`config.mk`:
```
export PLATFORM = asap7
export DESIGN_NAME = refill_word_sequencer_flat
export DESIGN_NICKNAME = d
export VERILOG_FILES = /design/src/rtl/refill_word_sequencer_if.sv /design/src/rtl/refill_word_sequencer.sv /design/src/flat_wrapper.sv
export SDC_FILE = /design/constraint.sdc
export NUM_CORES = 1
export LEC_CHECK = 0
export BUFFER_PORTS_ARGS = -buffer_cell BUFx4_ASAP7_75t_R
export CAP_MARGIN = 25
export CELL_PAD_IN_SITES_DETAIL_PLACEMENT = 1
export CELL_PAD_IN_SITES_GLOBAL_PLACEMENT = 2
export CORE_UTILIZATION = 37
export CORNER = TC
export CTS_BUF_LIST = BUFx4_ASAP7_75t_R
export CTS_CLUSTER_DIAMETER = 25
export DETAILED_ROUTE_END_ITERATION = 8
export PLACE_DENSITY_LB_ADDON = 0.1
export SETUP_SLACK_MARGIN = 2.0
export SLEW_MARGIN = 20
export SYNTH_ARGS = -nofsm -noshare
export SYNTH_HDL_FRONTEND = slang
export SYNTH_SLANG_ARGS = --single-unit
```
`constraint.sdc`:
```
# times in ps, capacitances in fF
create_clock -name i_clk -period 550 [get_ports i_clk]
set_clock_uncertainty 15 [all_clocks]
set_input_delay 55 -clock i_clk [delete_from_list [all_inputs] [get_ports i_clk]]
set_output_delay 55 -clock i_clk [all_outputs]
set_load 0.5 [all_outputs]
```
`src/rtl/refill_word_sequencer_if.sv`:
```
// Bus bundle for the refill word sequencer: the block-accept handshake from
// memory and the fill-stream handshake toward the cache data-array writer.
//
// Handshake rule used on both channels: a transfer happens on a rising clock
// edge where valid and ready are both high; once valid is raised, the sender
// holds its payload and keeps valid high until that transfer.
interface refill_word_sequencer_if #(
    parameter int WORD_WIDTH      = 20,
    parameter int WORDS_PER_BLOCK = 16
);
    localparam int B_OFFSET_BITS  = $clog2(WORDS_PER_BLOCK);
    localparam int MEM_DATA_WIDTH = WORD_WIDTH * WORDS_PER_BLOCK;

    // block-accept channel
    logic [MEM_DATA_WIDTH-1:0] i_mem_data;
    logic [B_OFFSET_BITS-1:0]  i_block_offset_bits;
    logic                      i_valid;
    logic                      o_ready;

    // missed-word side band to fetch
    logic [WORD_WIDTH-1:0]     o_missed_word;
    logic                      o_missed_valid;

    // fill stream channel
    logic [WORD_WIDTH-1:0]     o_fill_word;
    logic [B_OFFSET_BITS-1:0]  o_fill_idx;
    logic                      o_fill_valid;
    logic                      i_fill_ready;
    logic                      o_fill_done;

    // status / debug
    logic                      o_busy;
    logic                      o_state_dbg;   // 0 = IDLE, 1 = STREAM

    // driven by the memory side and the data-array writer
    modport master (
        output i_mem_data, i_block_offset_bits, i_valid, i_fill_ready,
        input  o_ready, o_missed_word, o_missed_valid, o_fill_word,
               o_fill_idx, o_fill_valid, o_fill_done, o_busy, o_state_dbg
    );

    // the sequencer itself
    modport slave (
        input  i_mem_data, i_block_offset_bits, i_valid, i_fill_ready,
        output o_ready, o_missed_word, o_missed_valid, o_fill_word,
               o_fill_idx, o_fill_valid, o_fill_done, o_busy, o_state_dbg
    );
endinterface

```
`src/rtl/refill_word_sequencer.sv`:
```
// Refill word sequencer: latches one memory block per accept, presents the
// missed word to fetch one cycle later, then streams every word of the block
// (with its index) to the cache data-array writer, either critical-word-first
// with wrap-around or linearly from word 0.
module refill_word_sequencer #(
    parameter int WORD_WIDTH      = 20,
    parameter int WORDS_PER_BLOCK = 16,
    parameter bit WRAP_MODE       = 1'b1
) (
    input  logic                     i_clk,
    input  logic                     i_reset,
    refill_word_sequencer_if.slave   bus
);
    localparam int B_OFFSET_BITS  = $clog2(WORDS_PER_BLOCK);
    localparam int MEM_DATA_WIDTH = WORD_WIDTH * WORDS_PER_BLOCK;
    localparam logic [B_OFFSET_BITS-1:0] LAST_BEAT = B_OFFSET_BITS'(WORDS_PER_BLOCK - 1);

    typedef enum logic {
        IDLE   = 1'b0,
        STREAM = 1'b1
    } state_t;

    state_t                    state_q;
    logic [MEM_DATA_WIDTH-1:0] block_q;
    logic [B_OFFSET_BITS-1:0]  start_q;
    logic [B_OFFSET_BITS-1:0]  count_q;

    logic [WORD_WIDTH-1:0]     missed_word_q;
    logic                      missed_valid_q;
    logic [WORD_WIDTH-1:0]     fill_word_q;
    logic [B_OFFSET_BITS-1:0]  fill_idx_q;
    logic                      fill_valid_q;
    logic                      fill_done_q;
    logic                      busy_q;

    logic [B_OFFSET_BITS-1:0]  start_d;
    logic [B_OFFSET_BITS-1:0]  next_idx_d;
    logic                      accept;

    function automatic logic [WORD_WIDTH-1:0] word_at(
        input logic [MEM_DATA_WIDTH-1:0] blk,
        input logic [B_OFFSET_BITS-1:0]  k
    );
        return blk[int'(k)*WORD_WIDTH +: WORD_WIDTH];
    endfunction

    // Ready only in IDLE and never while reset is asserted.
    assign bus.o_ready = (state_q == IDLE) && !i_reset;
    assign accept      = bus.i_valid && bus.o_ready;

    // Stream start index and the index of the beat after the current one;
    // the add wraps naturally in B_OFFSET_BITS.
    always_comb begin
        start_d    = '0;
        next_idx_d = '0;
        if (WRAP_MODE) start_d = bus.i_block_offset_bits;
        next_idx_d = start_q + count_q + B_OFFSET_BITS'(1);
    end

    // Single FSM: block capture, beat sequencing and all registered outputs.
    always_ff @(posedge i_clk) begin
        if (i_reset) begin
            state_q        <= IDLE;
            block_q        <= '0;
            start_q        <= '0;
            count_q        <= '0;
            missed_word_q  <= '0;
            missed_valid_q <= 1'b0;
            fill_word_q    <= '0;
            fill_idx_q     <= '0;
            fill_valid_q   <= 1'b0;
            fill_done_q    <= 1'b0;
            busy_q         <= 1'b0;
        end else begin
            // pulses default low; set below only on their event
            missed_valid_q <= 1'b0;
            fill_done_q    <= 1'b0;
            case (state_q)
                IDLE: begin
                    if (accept) begin
                        state_q        <= STREAM;
                        block_q        <= bus.i_mem_data;
                        start_q        <= start_d;
                        count_q        <= '0;
                        busy_q         <= 1'b1;
                        // first beat and missed word come straight from the
                        // incoming block so both appear one cycle after accept
                        missed_word_q  <= word_at(bus.i_mem_data, bus.i_block_offset_bits);
                        missed_valid_q <= 1'b1;
                        fill_valid_q   <= 1'b1;
                        fill_idx_q     <= start_d;
                        fill_word_q    <= word_at(bus.i_mem_data, start_d);
                    end
                end
                STREAM: begin
                    // fill_valid is always high here, so ready alone moves a beat
                    if (bus.i_fill_ready) begin
                        if (count_q == LAST_BEAT) begin
                            state_q      <= IDLE;
                            fill_valid_q <= 1'b0;
                            fill_done_q  <= 1'b1;
                            busy_q       <= 1'b0;
                            count_q      <= '0;
                        end else begin
                            count_q     <= count_q + B_OFFSET_BITS'(1);
                            fill_idx_q  <= next_idx_d;
                            fill_word_q <= word_at(block_q, next_idx_d);
                        end
                    end
                end
                default: state_q <= IDLE;
            endcase
        end
    end

    assign bus.o_missed_word  = missed_word_q;
    assign bus.o_missed_valid = missed_valid_q;
    assign bus.o_fill_word    = fill_word_q;
    assign bus.o_fill_idx     = fill_idx_q;
    assign bus.o_fill_valid   = fill_valid_q;
    assign bus.o_fill_done    = fill_done_q;
    assign bus.o_busy         = busy_q;
    assign bus.o_state_dbg    = state_q;
endmodule

```
`src/flat_wrapper.sv`:
```
// flat-port wrapper written by rule: the top's interface ports become plain ports
module refill_word_sequencer_flat 
#(
    parameter int WORD_WIDTH      = 20,
    parameter int WORDS_PER_BLOCK = 16,
    parameter bit WRAP_MODE       = 1'b1
)
  (i_clk, i_reset, bus_i_mem_data, bus_i_block_offset_bits, bus_i_valid, bus_i_fill_ready, bus_o_ready, bus_o_missed_word, bus_o_missed_valid, bus_o_fill_word, bus_o_fill_idx, bus_o_fill_valid, bus_o_fill_done, bus_o_busy, bus_o_state_dbg);
  refill_word_sequencer_if #(.WORD_WIDTH(WORD_WIDTH), .WORDS_PER_BLOCK(WORDS_PER_BLOCK)) bus_i ();
  input  logic i_clk;
  input  logic i_reset;
  input wire logic [$bits(bus_i.i_mem_data)-1:0] bus_i_mem_data;
  input wire logic [$bits(bus_i.i_block_offset_bits)-1:0] bus_i_block_offset_bits;
  input wire logic [$bits(bus_i.i_valid)-1:0] bus_i_valid;
  input wire logic [$bits(bus_i.i_fill_ready)-1:0] bus_i_fill_ready;
  output wire logic [$bits(bus_i.o_ready)-1:0] bus_o_ready;
  output wire logic [$bits(bus_i.o_missed_word)-1:0] bus_o_missed_word;
  output wire logic [$bits(bus_i.o_missed_valid)-1:0] bus_o_missed_valid;
  output wire logic [$bits(bus_i.o_fill_word)-1:0] bus_o_fill_word;
  output wire logic [$bits(bus_i.o_fill_idx)-1:0] bus_o_fill_idx;
  output wire logic [$bits(bus_i.o_fill_valid)-1:0] bus_o_fill_valid;
  output wire logic [$bits(bus_i.o_fill_done)-1:0] bus_o_fill_done;
  output wire logic [$bits(bus_i.o_busy)-1:0] bus_o_busy;
  output wire logic [$bits(bus_i.o_state_dbg)-1:0] bus_o_state_dbg;
  assign bus_i.i_mem_data = bus_i_mem_data;
  assign bus_i.i_block_offset_bits = bus_i_block_offset_bits;
  assign bus_i.i_valid = bus_i_valid;
  assign bus_i.i_fill_ready = bus_i_fill_ready;
  assign bus_o_ready = bus_i.o_ready;
  assign bus_o_missed_word = bus_i.o_missed_word;
  assign bus_o_missed_valid = bus_i.o_missed_valid;
  assign bus_o_fill_word = bus_i.o_fill_word;
  assign bus_o_fill_idx = bus_i.o_fill_idx;
  assign bus_o_fill_valid = bus_i.o_fill_valid;
  assign bus_o_fill_done = bus_i.o_fill_done;
  assign bus_o_busy = bus_i.o_busy;
  assign bus_o_state_dbg = bus_i.o_state_dbg;
  refill_word_sequencer #(.WORD_WIDTH(WORD_WIDTH), .WORDS_PER_BLOCK(WORDS_PER_BLOCK), .WRAP_MODE(WRAP_MODE)) u_core (.i_clk(i_clk), .i_reset(i_reset), .bus(bus_i));
endmodule
```
==> results of run 1 <==
[final cells by class]
cell class	instances	area, sq um
timing repair buffer	1396	117
fill	6182	407
inverter	351	15.5
sequential	376	110
clock buffer	111	11.3
clock inverter	12	0.714
multi-input combinational	1631	167
tap	268	7.81
[metal layers]
metal	routed length, microns	vias up	global-route usage	part of all wire
M2	4660	17500	0.319	0.36
M3	6500	2121	0.309	0.51
M1	-	11400	-	-
M7	0	-	0	0
M5	420	0	0.0327	0.033
M6	0	0	0	0
M4	1190	374	0.0388	0.093
[critical path: stages]
cell                 delay (ps)
BUFx2_ASAP7_75t_R            16
BUFx8_ASAP7_75t_R            32
INVx3_ASAP7_75t_R            23
AND2x2_ASAP7_75t_R           31
NAND2x2_ASAP7_75t_R          22
BUFx10_ASAP7_75t_R           30
BUFx24_ASAP7_75t_R           25
BUFx24_ASAP7_75t_R           26
BUFx24_ASAP7_75t_R           68
OAI21x1_ASAP7_75t_R          31
OA21x2_ASAP7_75t_R           29
BUFx2_ASAP7_75t_R            21
[worst paths after layout]
check | start | to | slack, ps
hold / removal | i_reset | u_core.bus.o_missed_word[6]$_SDFFE_PP0P_ | 6
hold reg to reg | u_core.bus.o_fill_idx[2]$_SDFFE_PP0P_ | u_core.bus.o_fill_idx[2]$_SDFFE_PP0P_ | 48
setup / recovery | i_reset | u_core.block_q[294]$_SDFFE_PP0P_ | 45
setup reg to reg | u_core.count_q[0]$_SDFFE_PP0P_ | u_core.bus.o_fill_word[4]$_SDFFE_PP0P_ | 49
[through the flow]
step | util | cells | instance area, sq um | hold slack, ps
CTS | 0.482 | 3802 | 403 | -38.1
floorplan | - | 2608 | 311 | 41.6
finish | 0.514 | 4145 | 430 | 5.86
detailed placement | 0.412 | 3043 | 344 | 47.4
global route | 0.514 | 4145 | 430 | 0.0459
global placement | 0.411 | 3041 | 343 | 46.8
[power breakdown]
| group | total (mW) | leakage (nW) | switching [mW] | internal (mW) |
|---|---|---|---|---|
| Combinational | 0.805 | 291 | 0.372 | 0.432 |
| Clock | 0.689 | 13.9 | 0.327 | 0.361 |
| Sequential | 0.952 | 85.1 | 0.0489 | 0.903 |
[kinds of logic (layout without fill, tap and decap cells)]
logic type | after synthesis | count (layout)
and+or+nand+nor | 701 | 701
xor gates and xnor gates | 8 | 8
adders and majority gates | 1 | 1
DFF | 376 | 376
AOI/OAI and AO/OA | 921 | 921
buffers and inverters | 601 | 1870
[timing repair]
item                                    in CTS  in global routing
hold endpoints to repair                   339                130
endpoints found under the setup margin       0                  3
hold buffers                               636                338
[cells in the final DEF, fill, tap and decap left out, types with 3 or more instances in the layout]
master and instances:
XNOR2x2_ASAP7_75t_R 4, BUFx6f_ASAP7_75t_R 16, BUFx4_ASAP7_75t_R 486, INVx1_ASAP7_75t_R 347
OA33x2_ASAP7_75t_R 38, DFFHQNx1_ASAP7_75t_R 376, NAND3x1_ASAP7_75t_R 17, BUFx24_ASAP7_75t_R 6
AND4x1_ASAP7_75t_R 10, NAND2x1_ASAP7_75t_R 309, OR4x1_ASAP7_75t_R 13, AND3x1_ASAP7_75t_R 84
OR3x1_ASAP7_75t_R 214, OAI21x1_ASAP7_75t_R 229, AND2x2_ASAP7_75t_R 7, INVx2_ASAP7_75t_R 12
AND4x2_ASAP7_75t_R 11, BUFx2_ASAP7_75t_R 974, OR2x2_ASAP7_75t_R 3, OA211x2_ASAP7_75t_R 284
XOR2x2_ASAP7_75t_R 3, OR4x2_ASAP7_75t_R 5, OA21x2_ASAP7_75t_R 199, AOI211x1_ASAP7_75t_R 5
NOR2x1_ASAP7_75t_R 23, BUFx3_ASAP7_75t_R 19, AO21x1_ASAP7_75t_R 142, AOI21x1_ASAP7_75t_R 19
INVx3_ASAP7_75t_R 3
[registers in the layout, indices dropped and copies added, names as in the netlist]
signal                     flops
u_core.bus.o_state_dbg         1
u_core.bus.o_fill_done         1
u_core.bus.o_fill_idx          4
u_core.start_q                 4
u_core.bus.o_fill_valid        1
u_core.count_q                 4
u_core.block_q               320
u_core.bus.o_fill_word        20
u_core.bus.o_missed_valid      1
u_core.bus.o_missed_word      20
==> flow_results.org, run 1 <==
** Logic synthesis
- Number of different library cells in the post-synthesis netlist :: 42
- Cell area after synthesis :: ~310 sq um
- For this run, the number of Yosys warnings is 1.
- Top cell types by occurrence after synthesis :: DFFHQNx1_ASAP7_75t_R (376), INVx1_ASAP7_75t_R (349), NAND2x1_ASAP7_75t_R (309)
- Yosys instantiated no cell more often than DFFHQNx1_ASAP7_75t_R.
- Of the total synthesized cell area, the portion taken by full adders, half adders and majority gates is 0.000655.
- Post-synth net total :: between 2000 and 3000
- Sequential area share after synthesis :: 0.352
- Of the total synthesized cell area, the portion taken by XOR and XNOR cells is 0.00417.
- Area share of the largest cell type after synthesis :: 0.352
- Counting flops with an async set or reset pin after synthesis yields a share of 0.
- Cell types occupying the most area after synthesis :: DFFHQNx1_ASAP7_75t_R (35%), OA211x2_ASAP7_75t_R (11%), NAND2x1_ASAP7_75t_R (8.7%)
- For this run, the leading register cell type out of synthesis is DFFHQNx1_ASAP7_75t_R.
- Compound-gate portion of the synthesized area :: 0.328
- After synthesis, the largest family of logic cells by area is compound AO/OA/AOI/OAI gates.
- Average cell area after synthesis :: 0.119 sq um
- Counting every instance in the synthesized netlist gives approximately 2600.
- Number of flip-flops and latches in the synthesized netlist :: around 380
- Of all cell types, the one taking the most synthesized area is DFFHQNx1_ASAP7_75t_R.
- Of the total synthesized cell area, the portion taken by AND, OR, NAND and NOR gates is 0.205.

** Outcome
- The flow ran to the end, and the final reports show no timing, DRC or antenna violations.

** Global routing
- Gr ovfl total :: 0
- Across every metal layer, demand over resource in global routing totals 0.145.
- Maximum number of pins on one net before global-route repair :: ~120
- Vias in the first global route :: around 28000
- Global-route wire length before repair :: about 17 mm

** Place
- IO Port Bufs :: 377
- Before CTS, the worst setup slack after placement is slightly above 60 ps.
- The congestion estimate from routability-driven global placement came to ~0.6.
- Post-DP HPWL :: roughly 8 mm

** Worst setup path
- The worst setup path is captured at a flop.
- Endpoint required time on the critical path :: roughly 630 ps
- Type of element launching the critical path :: input pin
- The setup path with the least slack is of type in -> reg.
- The worst register-to-register path has a depth of 9.
- Data arrives at the worst endpoint at 580 ps.
- Of all nets on the critical path, the largest fanout is 115.

** STA
- Number of setup violations in the final report :: 0
- Headroom to the max-slew limit came out at 0.138.
- Final worst-path setup slack :: roughly 45 ps
- Total Negative Setup Slacks :: 0 ps
- Pins Over Slew Limit :: 0
- Share of the clock period used by the worst path :: 0.918
- Max frequency :: 1.98 GHz
- Least-Margin Pin Slew :: 276 ps
- The final-report hold violation count came to 0.
- RSZ-0062 raised after global routing :: false
- Subtracting the final worst setup slack from the clock period gives around 500 ps.

** Floorplan
- The floorplan step set the die width to between 30 and 40 microns.
- I/O pin count :: 378
- Overall die area :: ~960 sq um
- Core region area :: 836 sq um
- The initial utilization of the core area, before any placement, comes to 0.372.
- The floorplan has 107 rows.
- Height of the die :: slightly above 30 microns

** Drt
- Total vias in the final route :: between 30000 and 40000
- Residual antenna-violating net count after detailed routing :: 0
- Using the TritonRoute via totals, the vias-per-cell ratio works out to between 7 and 8.
- Dividing the detail-routed wire length by the instance count gives around 3.1 microns.
- The final layout contains routed wiring with a total length of between 10 and 15 mm.
- Number of search-and-repair iterations in the first detailed-routing pass :: 4
- In the routed design, unresolved DRC markers number 0.
- In this run, the number of DRC markers left after iteration 0 of detailed routing was around 860.

** Power
- In this run the power density over the cells is roughly 5700 nW/um^2.
- The analysis attributes to cell leakage a power of 389 nW.
- Power after layout :: about 2.4 mW
- The worst-case IR drop observed on VDD is about 1.7 mV.

** Cells and area
- The area growth from synthesis to layout is 37.9%.
- The repair_antennas step left the layout with diodes totalling 0.
- In the final design database the tool counted approximately 4200 nets.
- Of the cells placed in the final design, the portion with a size suffix greater than 1 is 0.537.

** Min path
- The path class of the tightest hold or removal check is in -> reg.
- The worst hold path was traced through 4 stages.

** Clock network
- TritonCTS clock tree :: done
- Buffer type at the clock tree root :: BUFx4_ASAP7_75t_R
- Count of clock tree sinks :: between 300 and 400
- # resized after CTS :: 0
- Clock-pin slew reported for the worst setup and hold paths after clock tree synthesis :: between 15 and 20 ps
- Buffers inserted during clock tree synthesis total 73.
- H-tree lvl count :: 3
- The clock passes through at most 3 buffers.
- Worst skew pair latency :: 107 ps
- Total setup buffers inserted after CTS :: 0

** Run
- Across the run, the number of max-cap violations was 0.
Note: power is estimated with default switching activity, not from simulation.
==> inputs of run 2 (changes only) <==
==> constraint.sdc (replaced) <==
# times in ps, capacitances in fF
create_clock -name i_clk -period 530 [get_ports i_clk]
set_clock_uncertainty 15 [all_clocks]
set_input_delay 53 -clock i_clk [delete_from_list [all_inputs] [get_ports i_clk]]
set_output_delay 53 -clock i_clk [all_outputs]
set_load 0.5 [all_outputs]
==> run 2 against run 1 <==
Effect of this change:
- the flow now finishes with violations (max-slew violations)
- highest routed layer unchanged
- critical endpoint is now u_core.bus.o_fill_word[16]$_SDFFE_PP0P_
- first-iteration DRC count down 14%
- setup slack better by 11 ps
- combinational power up 2.9%
- final cell count up 0.12%
- design area about the same
- sequential share of layout area about the same
- core utilization about the same
- critical path depth down 4
- sequential power up 3.9%
==> flow_results.org, run 2 (synthesis results as in run 1) <==
** Outcome
- Outcome :: finished, violations left
- Violations in the final reports :: max-slew violations

** Worst setup path
- Cell type of the slowest stage on the worst timing path :: FAx1_ASAP7_75t_R
- Cells along the critical path :: AND2x2 -> FAx1 -> INVx3 -> BUFx6f -> OA211x2 -> OR3x1 -> AO21x1 -> AND4x2
- The critical path starts at u_core.start_q[0]$_SDFFE_PP0P_.
- The kind of cell with the highest combined delay along the critical path is compound AO/OA/AOI/OAI gates.
- Category of the critical setup timing path :: reg -> reg
- The endpoint arrival time on the critical path was 562 ps (-18 ps).
- Worst Path Max Fanout :: 64 (-44%)
- Type of element launching the critical path :: flop
- The required time of the critical path is 617 ps (-8 ps).
- The worst setup path is captured at a flop.
- The delay of the slowest cell on the worst path came to 105 ps (+36 ps).
- The count of buffering cells on the critical path with inverters included was 2 (-6).
- Endpoint of the worst-slack reg-to-reg timing path :: u_core.bus.o_fill_word[16]$_SDFFE_PP0P_
- The cell depth of the worst flop-to-flop path was 8 (-1).
- Worst flop-to-flop path startpoint :: u_core.start_q[0]$_SDFFE_PP0P_
- The slack of the worst reg-to-reg path came to 55 ps (+7 ps).

** Clock network
- Clock-pin slew reported for the worst setup and hold paths after clock tree synthesis :: 18 ps (about the same)
- H-tree lvl count :: 3 (unchanged)
- Total setup buffers inserted after CTS :: 0 (unchanged)
- Worst skew pair latency :: 109 ps (+2 ps)
- TritonCTS clock tree :: done
- Maximum number of buffers from clock root to sink :: 3 (unchanged)
- Clock tree synthesis selected as its root buffer the cell BUFx4_ASAP7_75t_R.
- The total clock sinks came to 376 (unchanged).
- The post-cts hold buffer count is 634 (-0.31%).
- The number of gates resized after CTS was 0 (unchanged).
- The TritonCTS buffer count is 72 (-1.4%).

** STA
- Total Negative Setup Slacks :: 0 ps (unchanged)
- The count of final max-slew check failures came to 42 (+42).
- Setup repair after global routing left no endpoint under its margin.
- In the finished design, the share of the clock period the worst path needs comes to 0.895.
- Final-report hold violation count :: 0 (unchanged)
- The actual transition at the worst max-transition pin came to 344 ps (+68.7 ps).
- The total setup violations reported at the end of the flow was 0 (unchanged).
- Counting I/O delays and the setup requirement, the final critical path takes 475 ps.
- Worst slew slack as a fraction of its limit :: -0.0765 (-0.215)
- Max frequency :: between 2 and 2.5 GHz

** Power
- The overall power after layout came to 2.51 mW (+2.7%).
- The leakage power figure came to 388 nW (-0.47%).
- Power per Cell Area :: 5850 nW/um^2 (+2.7%)
- Peak ir drop on the vdd network :: 2.05 mV (+20%)

** Place
- Post-DP HPWL :: 7.99 mm (+0.17%)
- The number of buffer cells added on primary ports came to 377 (unchanged).
- GPL Wtd Cong :: 0.582 (-2.7%)

** Min path
- Cell depth of the worst min-delay path :: 6 (+2)
- Hold wc startpoint :: bus_i_mem_data[85]
- Hold Crit Endpoint :: u_core.block_q[85]$_SDFFE_PP0P_
- The min-delay analysis places its worst path in the category in -> reg.

** Cells and area
- Fraction of layout cells with a size suffix above 1 :: 0.538 (+0.000596)
- u_core.block_q holds more flip-flops than any other register.
- In the layout the commonest cells are BUFx2_ASAP7_75t_R (980), BUFx4_ASAP7_75t_R (479), DFFHQNx1_ASAP7_75t_R (376).
- The number of flip-flops in the largest register is 320 (unchanged).
- Final-stage net count :: 4166 (+0.19%)
- N_diodes :: 0 (unchanged)
- Leaving out fill and tap cells, the most frequent cell in the layout is BUFx2_ASAP7_75t_R.
- Area growth syn-to-layout :: 37.8% (about the same)

** Drt
- Remaining design rule violation count :: 0 (unchanged)
- The via total after detailed routing came to 31500 (+0.24%).
- Number of vias per cell :: 7.59 (+0.12%)
- The length of the first detailed-routing pass in iterations came to 4 (unchanged).
- The number of nets with antenna violations after detailed routing was 0 (unchanged).
- Total routed wirelength :: 13.0 mm (+1.6%)
- Post-DR wirelength/cell :: 3.13 microns (+1.5%)
- The number of DRC violations after detailed-routing iteration 0 came to 737 (-14%).

** Global routing
- The global-route track usage on M4 came to 0.0304 (-0.00839).
- Global-route wire length before repair :: 17.2 mm (+1.2%)
- Global-route M2 utilization :: 0.330 (+0.0117)
- The sum of overflow across all layers after global routing came to 0 (unchanged).
- Maximum number of pins on one net before global-route repair :: 148 (+29%)
- Most used routing layer in global routing :: M2
- The M3 track utilization from global routing was 0.314 (+0.00429).
- The via count of the first global-routing pass was 27400 (-0.37%).
- Total GRT Usage :: 0.147 (+0.00217)

** Floorplan
- The height of the die is 31.0 microns (unchanged).
- I/O pin count :: 378 (unchanged)
- The x dimension of the die came to 31.0 microns (unchanged).
- Overall die area :: 962 sq um (unchanged)
- Core region area :: 836 sq um (unchanged)
- The initial core utilization came to 0.372 (unchanged).
- Num rows :: 107 (unchanged)

** Run
- Maximum Capacitance Violations :: 0 (unchanged)
run 2: changes by cell type in the layout (fill, tap and decap cells not counted), moves of 2 or more:
cell,change
BUFx3_ASAP7_75t_R,+5
INVx3_ASAP7_75t_R,+2
BUFx4_ASAP7_75t_R,-7
BUFx24_ASAP7_75t_R,-2
BUFx10_ASAP7_75t_R,+3
BUFx2_ASAP7_75t_R,+6
BUFx6f_ASAP7_75t_R,-3
run 2: layout make-up:
type / count / area [sq um]
inverter: 351 / 15.5
fill: 6213 / 407
tap: 268 / 7.81
clock inverter: 15 / 0.919
timing repair buffer: 1405 / 117
multi-input combinational: 1631 / 167
clock buffer: 104 / 10.6
sequential: 376 / 110
run 2: tightest hold or removal path, delay by kind of cell:
family	cells	cell delay (ps)
AO/OA/AOI/OAI	1	8
buffers and inverters	5	82
run 2: how the worst max path moves through the flow:
stage,depth (start not counted),slack [ps],endpoint
3_3_place_gp,8,76,u_core.bus.o_fill_word[9]$_SDFFE_PP0P_
2_1_floorplan,10,111,u_core.bus.o_fill_word[17]$_SDFFE_PP0P_
6_report,8,55,u_core.bus.o_fill_word[16]$_SDFFE_PP0P_
4_1_cts,9,68,u_core.bus.o_fill_word[6]$_SDFFE_PP0P_
3_5_place_dp,9,70,u_core.bus.o_fill_word[6]$_SDFFE_PP0P_
5_1_grt,9,41,u_core.bus.o_fill_word[18]$_SDFFE_PP0P_
run 2: layer usage:
layer | part of all wire | vias to the layer above | routed length (microns)
M3 | 0.51 | 2150 | 6640
M6 | 0 | 0 | 0
M2 | 0.37 | 17500 | 4760
M5 | 0.032 | 0 | 412
M7 | 0 | - | 0
M1 | - | 11500 | -
M4 | 0.090 | 363 | 1160
run 2: power by group:
group	internal (mW)	switching [mW]
registers	0.937	0.0524
clock network	0.354	0.339
logic	0.448	0.380
total	1.74	0.771
run 2: stage by stage:
step           setup WS [ps]   util  hold slack [ps]  area, sq um  cells
5_1_grt                 41.5  0.513           -0.504          429   4150
2_1_floorplan            111      -             41.6          311   2608
3_3_place_gp            75.9  0.411             47.0          344   3045
6_report                55.5  0.513             8.08          429   4150
4_1_cts                 67.8  0.480            -42.5          402   3798
3_5_place_dp            70.1  0.411             47.0          344   3045
==> inputs of run 3 (changes only) <==
--- a/config.mk
+++ b/config.mk
@@ -14,6 +14,7 @@
 export CTS_BUF_LIST = BUFx4_ASAP7_75t_R
 export CTS_CLUSTER_DIAMETER = 25
 export DETAILED_ROUTE_END_ITERATION = 8
+export MAX_ROUTING_LAYER = M5
 export PLACE_DENSITY_LB_ADDON = 0.1
 export SETUP_SLACK_MARGIN = 2.0
 export SLEW_MARGIN = 20
==> run 3 against run 2 <==
Effect of this change:
- the run now ends clean
- sequential power hardly changed
- via count shrank 0.46%
- first-iteration DRC count up 4.1%
- design area rose by 0.13%
- final cell count up 0.27%
- sequential share of layout area about the same
- hold slack improved by 0.39 ps
- clock power shrank 1%
- non-clock buffer count increased by 12
- combinational power up 0.7%
- die area stayed put
- highest routed layer unchanged
==> flow_results.org, run 3 (synthesis results as in run 1) <==
** Outcome
- Outcome :: completed

** Worst setup path
- The endpoint arrival time on the critical path came to 571 ps (+9 ps).
- Endpoint required time on the critical path :: 612 ps (-5 ps)
- Category of the critical setup timing path :: reg -> reg
- Cell family with most CP delay :: buffers and inverters
- Worst Path Max Fanout :: 43 (-33%)
- Type of element launching the critical path :: flop
- The delay of the slowest cell on the worst path is 68 ps (-36 ps).
- Buffers & Inverters on Critical Path :: 3 (+1)
- Worst path most repeated cell :: BUFx6f_ASAP7_75t_R
- STA classifies the critical path endpoint as a flop.
- Cell type of the slowest stage on the worst timing path :: DFFHQNx1_ASAP7_75t_R
- The critical path goes through AND2x2 -> FAx1 -> BUFx6f -> INVx3 -> BUFx6f -> OA211x2 -> OR3x1 -> AO21x1 -> AND4x2.

** Clock network
- Worst skew pair latency :: 106 ps (-2 ps)
- In this run the clock root is driven by a BUFx4_ASAP7_75t_R.
- The TritonCTS buffer count came to 74 (+2.8%).
- The buffer depth of the longest clock path is 3 (unchanged).
- The total clock sinks came to 376 (unchanged).
- TritonCTS clock tree :: done
- The clock-pin slew reported for the worst setup and hold paths after clock tree synthesis was 17 ps (about the same).
- Total setup buffers inserted after CTS :: 0 (unchanged)
- The maximum level of the CTS H-tree came to 3 (unchanged).

** STA
- The accumulated negative setup slack was 0 ps (unchanged).
- The highest achievable clock rate came to 2.05 GHz (-2.9%).
- Least-Margin Pin Slew :: 313 ps (-31.4 ps)
- Final-report hold violation count :: 0 (unchanged)
- Share of the clock period used by the worst path :: 0.922 (+0.0269)
- Pins Over Slew Limit :: 0 (-100%)
- The worst-case headroom to the max-slew limit came to 0.0218 (+0.0983).
- The tightest hold margin was 8.47 ps (+0.391 ps).
- The minimum period implied by the final worst setup slack came to 489 ps (+14.2 ps).
- Setup repair after global routing left no endpoint under its margin.
- The total setup violations reported at the end of the flow was 0 (unchanged).

** Power
- The power per standard cell area came to 5830 nW/um^2 (-0.23%).
- Leakage Power :: 389 nW (+0.38%)
- The peak supply drop came to 1.50 mV (-26%).

** Place
- GPL Wtd Cong :: 0.641 (+10%)
- IO Port Bufs :: 377 (unchanged)
- The detailed-placement wirelength estimate is 7.98 mm (-0.17%).

** Global routing
- The via count of the first global-routing pass is 27200 (-0.79%).
- Global-route wire length before repair :: 17.1 mm (-0.39%)
- Total GRT Usage :: 0.190 (+0.0427)
- Maximum number of pins on one net before global-route repair :: 218 (+47%)
- The sum of overflow across all layers after global routing came to 0 (unchanged).

** Drt
- Number of search-and-repair iterations in the first detailed-routing pass :: 4 (unchanged)
- The vias per cell was 7.53 (-0.72%).
- The number of nets with antenna violations after detailed routing came to 0 (unchanged).
- The number of DRC violations after detailed-routing iteration 0 is 767 (+4.1%).
- Total vias in the final route :: 31300 (-0.46%)
- The average wire per standard cell was 3.09 microns (-1.2%).
- The number of DRC violations after detailed routing came to 0 (unchanged).
- The final wirelength came to 12.8 mm (-0.98%).

** Cells and area
- The area of the multi-input gates is 167 sq um (unchanged).
- Number of flip-flops in the largest register :: 320 (unchanged)
- Compared with the post-synthesis result, the final layout area differs by 38.0%.
- The number of inserted diodes came to 0 (unchanged).
- The count of fill cells added during filler insertion is 6242 (+0.47%).
- The share of layout cells above drive strength 1 is 0.539 (+0.00131).
- Leaving out fill and tap cells, the most frequent cell in the layout is BUFx2_ASAP7_75t_R.
- Leaving out fill and tap cells, the most frequent cells in the layout are BUFx2_ASAP7_75t_R (997), BUFx4_ASAP7_75t_R (476), DFFHQNx1_ASAP7_75t_R (376).
- The core occupancy in the finished layout was 0.514 (+0.000646).
- Top reg by flops :: u_core.block_q
- Final-stage net count :: 4180 (+0.34%)
- The total area of sequential cells was 110 sq um (unchanged).

** Floorplan
- Overall die area :: 962 sq um (unchanged)
- Die Wd :: 31.0 microns (unchanged)
- The core region area was 836 sq um (unchanged).
- I/O pin count :: 378 (unchanged)
- Height of the die :: 31.0 microns (unchanged)
- Num rows :: 107 (unchanged)
- The initial core utilization came to 0.372 (unchanged).

** Run
- The max-cap violation count is 0 (unchanged).

** Min path
- Path category of the worst min-delay check :: in -> reg
run 3: path summary, 6_finish.rpt:
| kind | from | endpoint | slack, ps | depth (start not counted) |
|---|---|---|---|---|
| worst max-delay path | u_core.start_q[0]$_SDFFE_PP0P_ | u_core.bus.o_fill_word[13]$_SDFFE_PP0P_ | 41 | 9 |
| worst min-delay path | bus_i_mem_data[135] | u_core.block_q[135]$_SDFFE_PP0P_ | 8 | 4 |
| worst max register to register | u_core.start_q[0]$_SDFFE_PP0P_ | u_core.bus.o_fill_word[13]$_SDFFE_PP0P_ | 41 | 9 |
| worst min register to register | u_core.bus.o_fill_idx[2]$_SDFFE_PP0P_ | u_core.bus.o_fill_idx[2]$_SDFFE_PP0P_ | 47 | 1 |
run 3: final cells by class:
type | count | area share
clock buffer | 101 | 0.0240
inverter | 351 | 0.0361
clock inverter | 17 | 0.00237
tap | 268 | 0.0182
multi-input combinational | 1631 | 0.389
timing repair buffer | 1417 | 0.275
sequential | 376 | 0.255
run 3: power by group:
part           switching, mW  total [mW]  internal [mW]
Combinational          0.383       0.834          0.451
Clock                  0.339       0.684          0.345
Sequential            0.0524       0.990          0.937
run 3: layer usage:
metal	wire length (microns)	global-route usage
M2	4850	0.332
M3	6590	0.314
M4	1020	0.0280
M5	385	0.0287
M6	0	-
M7	0	-
run 3: metrics by stage:
| step | setup WS [ps] | instance area (sq um) | total power, mW | std cells |
|---|---|---|---|---|
| 5_1_grt | 33.3 | 430 | 2.57 | 4161 |
| 4_1_cts | 61.5 | 402 | 2.43 | 3793 |
| 2_1_floorplan | 111 | 311 | 1.50 | 2608 |
| 3_3_place_gp | 70.8 | 344 | 1.68 | 3041 |
| 6_report | 41.3 | 430 | 2.51 | 4161 |
| 3_5_place_dp | 63.4 | 344 | 1.68 | 3041 |
run 3: repair_timing:
item / in CTS / in global routing
hold buffers: 634 / 363
gates resized for setup: 0 / 0
hold endpoints to repair: 337 / 139
run 3: worst reg2reg max path: cells and delay by family, from the launching register on:
| family | cells | stage delay [ps] |
|---|---|---|
| AO/OA/AOI/OAI | 2 | 115 |
| flip-flops | 1 | 68 |
| adder cells (fa/ha/maj) | 1 | 59 |
| buffers and inverters | 3 | 135 |
| AND/OR/NAND/NOR | 3 | 89 |
